<file path="src/rtl/updown_mod_counter_if.sv">
// Control and status bundle for updown_mod_counter.
// The master drives the count controls; the slave (the counter) returns count and flags.
interface updown_mod_counter_if #(
    parameter int WIDTH = 3
);
    logic             enable;
    logic             up_down;
    logic             load;
    logic [WIDTH-1:0] load_value;
    logic [WIDTH-1:0] counter_out;
    logic             tc;
    logic             wrap_pulse;

    modport master (
        output enable,
        output up_down,
        output load,
        output load_value,
        input  counter_out,
        input  tc,
        input  wrap_pulse
    );

    modport slave (
        input  enable,
        input  up_down,
        input  load,
        input  load_value,
        output counter_out,
        output tc,
        output wrap_pulse
    );
endinterface

</file>
<file path="src/rtl/updown_mod_counter.sv">
// Up/down modulo counter with range 0..MAX_COUNT, synchronous load, wrap or saturate ends.
// Optional tick prescaler enabled by defining CNT_PRESCALE_EN.
module updown_mod_counter #(
    parameter int WIDTH     = 3,
    parameter int MAX_COUNT = 2**WIDTH - 1,
    parameter int SATURATE  = 0,
    parameter int PRESCALE  = 4
) (
    input logic                 clock,
    input logic                 reset,
    updown_mod_counter_if.slave cnt
);
    localparam logic [WIDTH-1:0] MAX_VAL = WIDTH'(MAX_COUNT);

    logic [WIDTH-1:0] count_q;
    logic [WIDTH-1:0] count_d;
    logic [WIDTH-1:0] load_clamped;
    logic             wrap_q;
    logic             wrap_d;
    logic             step;
    logic             at_max;
    logic             at_zero;

`ifdef CNT_PRESCALE_EN
    localparam int             PS_W    = (PRESCALE > 1) ? $clog2(PRESCALE) : 1;
    localparam logic [PS_W-1:0] PS_LAST = PS_W'(PRESCALE - 1);

    logic [PS_W-1:0] ps_q;

    // Phase restarts on load so the first step after a load is a full period away.
    always_ff @(posedge clock) begin
        if (reset || cnt.load) begin
            ps_q <= '0;
        end else if (cnt.enable) begin
            ps_q <= (ps_q == PS_LAST) ? '0 : ps_q + 1'b1;
        end
    end

    assign step = cnt.enable && (ps_q == PS_LAST);
`else
    logic [31:0] unused_prescale;

    assign unused_prescale = PRESCALE;
    assign step            = cnt.enable;
`endif

    assign at_max       = (count_q == MAX_VAL);
    assign at_zero      = (count_q == '0);
    assign load_clamped = (cnt.load_value > MAX_VAL) ? MAX_VAL : cnt.load_value;

    // Increments only happen below MAX_VAL and decrements only above zero,
    // so the result never leaves 0..MAX_COUNT.
    always_comb begin
        count_d = count_q;
        wrap_d  = 1'b0;
        if (cnt.load) begin
            count_d = load_clamped;
        end else if (step) begin
            if (cnt.up_down) begin
                if (!at_max) begin
                    count_d = count_q + 1'b1;
                end else if (SATURATE == 0) begin
                    count_d = '0;
                    wrap_d  = 1'b1;
                end
            end else begin
                if (!at_zero) begin
                    count_d = count_q - 1'b1;
                end else if (SATURATE == 0) begin
                    count_d = MAX_VAL;
                    wrap_d  = 1'b1;
                end
            end
        end
    end

    always_ff @(posedge clock) begin
        if (reset) begin
            count_q <= '0;
            wrap_q  <= 1'b0;
        end else begin
            count_q <= count_d;
            wrap_q  <= wrap_d;
        end
    end

    assign cnt.counter_out = count_q;
    assign cnt.wrap_pulse  = wrap_q;
    assign cnt.tc          = cnt.up_down ? at_max : at_zero;
endmodule

</file>
<file path="src/flat_wrapper.sv">
// flat-port wrapper written by rule: the top's interface ports become plain ports
module updown_mod_counter_flat 
#(
    parameter int WIDTH     = 3,
    parameter int MAX_COUNT = 2**WIDTH - 1,
    parameter int SATURATE  = 0,
    parameter int PRESCALE  = 4
)
  (clock, reset, cnt_enable, cnt_up_down, cnt_load, cnt_load_value, cnt_counter_out, cnt_tc, cnt_wrap_pulse);
  updown_mod_counter_if #(.WIDTH(WIDTH)) cnt_i ();
  input logic clock;
  input logic reset;
  input wire logic [$bits(cnt_i.enable)-1:0] cnt_enable;
  input wire logic [$bits(cnt_i.up_down)-1:0] cnt_up_down;
  input wire logic [$bits(cnt_i.load)-1:0] cnt_load;
  input wire logic [$bits(cnt_i.load_value)-1:0] cnt_load_value;
  output wire logic [$bits(cnt_i.counter_out)-1:0] cnt_counter_out;
  output wire logic [$bits(cnt_i.tc)-1:0] cnt_tc;
  output wire logic [$bits(cnt_i.wrap_pulse)-1:0] cnt_wrap_pulse;
  assign cnt_i.enable = cnt_enable;
  assign cnt_i.up_down = cnt_up_down;
  assign cnt_i.load = cnt_load;
  assign cnt_i.load_value = cnt_load_value;
  assign cnt_counter_out = cnt_i.counter_out;
  assign cnt_tc = cnt_i.tc;
  assign cnt_wrap_pulse = cnt_i.wrap_pulse;
  updown_mod_counter #(.WIDTH(WIDTH), .MAX_COUNT(MAX_COUNT), .SATURATE(SATURATE), .PRESCALE(PRESCALE)) u_core (.clock(clock), .reset(reset), .cnt(cnt_i));
endmodule
</file>
<file path="config.mk">
export PLATFORM = ihp-sg13g2
export DESIGN_NAME = updown_mod_counter_flat
export DESIGN_NICKNAME = d
export VERILOG_FILES = /design/src/rtl/updown_mod_counter_if.sv /design/src/rtl/updown_mod_counter.sv /design/src/flat_wrapper.sv
export SDC_FILE = /design/constraint.sdc
export NUM_CORES = 1
export LEC_CHECK = 0
export ABC_AREA = 1
export BUFFER_PORTS_ARGS = -buffer_cell sg13g2_buf_2
export CORE_AREA = 25 25 88 91
export DETAILED_ROUTE_END_ITERATION = 7
export DIE_AREA = 0 0 113 116
export PLACE_DENSITY = 0.3
export SETUP_SLACK_MARGIN = 0.1
export SYNTH_ARGS = -nofsm -noshare
export SYNTH_HDL_FRONTEND = slang
export SYNTH_SLANG_ARGS = --single-unit
</file>
<file path="constraint.sdc">
create_clock -name clock -period 0.8 [get_ports clock]
set_input_delay 0.16 -clock clock [delete_from_list [all_inputs] [get_ports clock]]
set_output_delay 0.16 -clock clock [all_outputs]
set_load 0.01 [all_outputs]
</file>
==> results.json <==
{
  "clkTransAtPathRegs_ps": 30,
  "maxCapViolations": 0,
  "start_util_pct": 11.2,
  "detail-route-antenna-nets": 0,
  "ir_worst_vdd_mv": 1.84,
  "p_seq_share_pct": 53.9,
  "cts_hold_buf": 0,
  "required_ps": 640,
  "status": "finished, violations left",
  "dp_hpwl_mm": 1.09,
  "wl_mm": 1.33,
  "grt_max_degree": 6,
  "fin_nets": 71,
  "fin_area_um2": 735,
  "crit_chain": "nor2_2 -> nand2b_2 -> nand2_1 -> nand2_2 -> inv_2 -> buf_8",
  "synth_cell_type_count": 13,
  "ys_seq_elements": 4,
  "overflow": 0,
  "worst_pin_slew_ps": 123,
  "clockBufferDepth": 2,
  "hold_viol_final": 0,
  "drt-metal2-wl_um": 659,
  "slowest_delay_ps": 200,
  "die-height_um": 116,
  "final_common_cell": "buf_2",
  "globalplace.congestion": 0.484,
  "metal4_usage_pct": 0,
  "combinationalPowerShare_pct": 20.6,
  "clock_sinks": 4,
  "ys_warn_count": 1,
  "endpoint_kind": "output port",
  "violations": "setup timing",
  "drc": 0,
  "hold_class": "in -> reg",
  "rsz0062_at_grt": "true",
  "wl_metal3_um": 658,
  "worst_slack_ps": -58.1,
  "worstSetupPathType": "reg -> out",
  "setup_viol": 1,
  "path_max_fanout": 4,
  "min_period_ps": 858,
  "p_leak_nw": 202,
  "wl_metal4_um": 7,
  "portBuffers": 12,
  "placed_cell_area_um2": 602,
  "p_clk_share_pct": 25.5,
  "syn_inst": 34,
  "slew_viol_final": 0,
  "fp.dieW_um": 113,
  "grt_pass1_vias": 307,
  "root_buffer": "buf_2",
  "dieArea_mm2": 0.0131,
  "grt_busiest_layer": "Metal3",
  "clock_latency_ps": 140,
  "crit_path_start_kind": "register",
  "fmax_mhz": 1170,
  "antenna_found_initial": 0,
  "cts_tree": "done",
  "grt_usage_pct": 1.57,
  "num_rows": 17,
  "drtPass1Iterations": 4,
  "placed_cells": 52,
  "antenna_cells": 0,
  "syn_area_um2": 448,
  "p_int_w": 0.000436,
  "grt_pass1_wl_mm": 1.96,
  "ys_seq_area_share_pct": 43.7,
  "switching_share_pct": 20.2,
  "finClkSkew_ps": 6.84,
  "drive_gt1_share_pct": 41.9,
  "ctsHtreeMaxLevel": 1,
  "metal2_usage_pct": 3.09,
  "cts_buffers": 3,
  "drt-initial-drc-count": 21,
  "fp.coreArea_mm2": 0.00401,
  "via_per_inst": 4.66,
  "drv_fanout": 0,
  "taps": 0,
  "period_share_pct": 107,
  "cp.arrival_ps": 700,
  "io_pins": 13,
  "routedWlPerCell_um": 21.4,
  "post_synth.cell_area_avg_um2": 13.2,
  "cp_top_family": "simple AND/OR/NAND/NOR gates",
  "p_switching_w": 0.000110,
  "layout.cells.non_filler": 62,
  "totalPowerFinal_w": 0.000546,
  "grt_use_metal3_pct": 3.14,
  "cellPowerDensity_mw_per_mm2": 743,
  "slew_headroom_pct": 95.1,
  "layout_common_cells": "buf_2 (15), buf_1 (8), nand2_1 (6), nand3_1 (4), tiehi (4)",
  "fillers": 317,
  "syn2layout_area_growth_pct": 64.0,
  "crit_slowest_cell": "dfrbpq_2",
  "path_buf_inv": 2,
  "vias": 289
}
-- state kept, by name, summed over array words and instances, names as in the netlist --
| register | cells |
|---|---|
| u_core.cnt.counter_out | 3 |
| u_core.cnt.wrap_pulse | 1 |
-- cell type report --
cell class,count,area [µm²],share of cell area [%]
tie,4,29.0,3.95
inverter,4,23.6,3.21
clock buffer,4,34.5,4.69
sequential,4,200,27.2
timing repair buffer,21,207,28.1
multi-input combinational,25,241,32.8
-- worst paths after layout --
| check | from | to | depth (start not counted) | slack (ps) |
|---|---|---|---|---|
| max | u_core.cnt.counter_out[1] | cnt_tc | 6 | -60 |
| min | reset | u_core.cnt.counter_out[2] | 2 | 170 |
| max reg2reg | u_core.cnt.counter_out[1] | u_core.cnt.wrap_pulse | 7 | 20 |
| min reg2reg | u_core.cnt.counter_out[2] | u_core.cnt.counter_out[2] | 2 | 390 |
-- cells in the mapped netlist --
library cell | number | area, µm²
nor3_1 | 1 | 9.07
o21ai_1 | 1 | 9.07
nand3_1 | 4 | 36.3
tiehi | 1 | 7.26
nand2_1 | 8 | 58.1
nor2_1 | 2 | 14.5
and2_1 | 1 | 9.07
a21oi_1 | 3 | 27.2
a22oi_1 | 3 | 32.5
inv_1 | 4 | 21.8
dfrbpq_1 | 4 | 196
nor2b_2 | 1 | 12.7
nand2b_2 | 1 | 14.5
-- through the flow --
step / setup TNS, ps / setup slack, ps / utilization, % / hold slack [ps]
2_1_floorplan: 0 / 104 / - / 213
3_3_place_gp: 0 / 14.6 / 15.0 / 315
3_5_place_dp: 0 / 20.9 / 15.0 / 308
4_1_cts: -81.0 / -81.0 / 16.7 / 164
5_1_grt: -304 / -161 / 18.3 / 167
6_report: -58.1 / -58.1 / 18.3 / 167
-- layer usage --
layer	part of all wire, %	up-vias
Metal3	50	2
Metal5	0	-
Metal4	0.53	0
Metal2	50	120
Metal1	-	167
-- kinds of logic after synthesis --
logic type / count (synthesis) / synth area share (%)
AOI/OAI and AO/OA: 7 / 15.4
DFF: 4 / 43.7
buffers and inverters: 4 / 4.86
and+or+nand+nor: 18 / 34.4
other: 1 / 1.62
-- worst register-to-register path, stage by stage (launching register included) --
cell	delay [ps]
dfrbpq_2	200
nor2_2	60
nand2b_2	70
nand2_1	60
nand2_2	70
buf_1	80
buf_2	70
nor3_2	60
-- power by group through the flow --
stage | clock [W] | sequential (W) | combinational (W)
after floorplan | 0 | 0.000298 | 0.0000366
after global placement | 0 | 0.000297 | 0.0000826
after detailed placement | 0 | 0.000297 | 0.0000809
after CTS | 0.000145 | 0.000295 | 0.0000896
after global routing | 0.000160 | 0.000296 | 0.000127
final | 0.000139 | 0.000295 | 0.000113
-- timing repair --
action	in CTS	in global routing
gates resized for setup	4	6
setup buffers	2	4
pin swaps	3	3
endpoints found under the setup margin	6	6
endpoints found under the hold margin	0	0
Power figures use the tool's default switching activity.
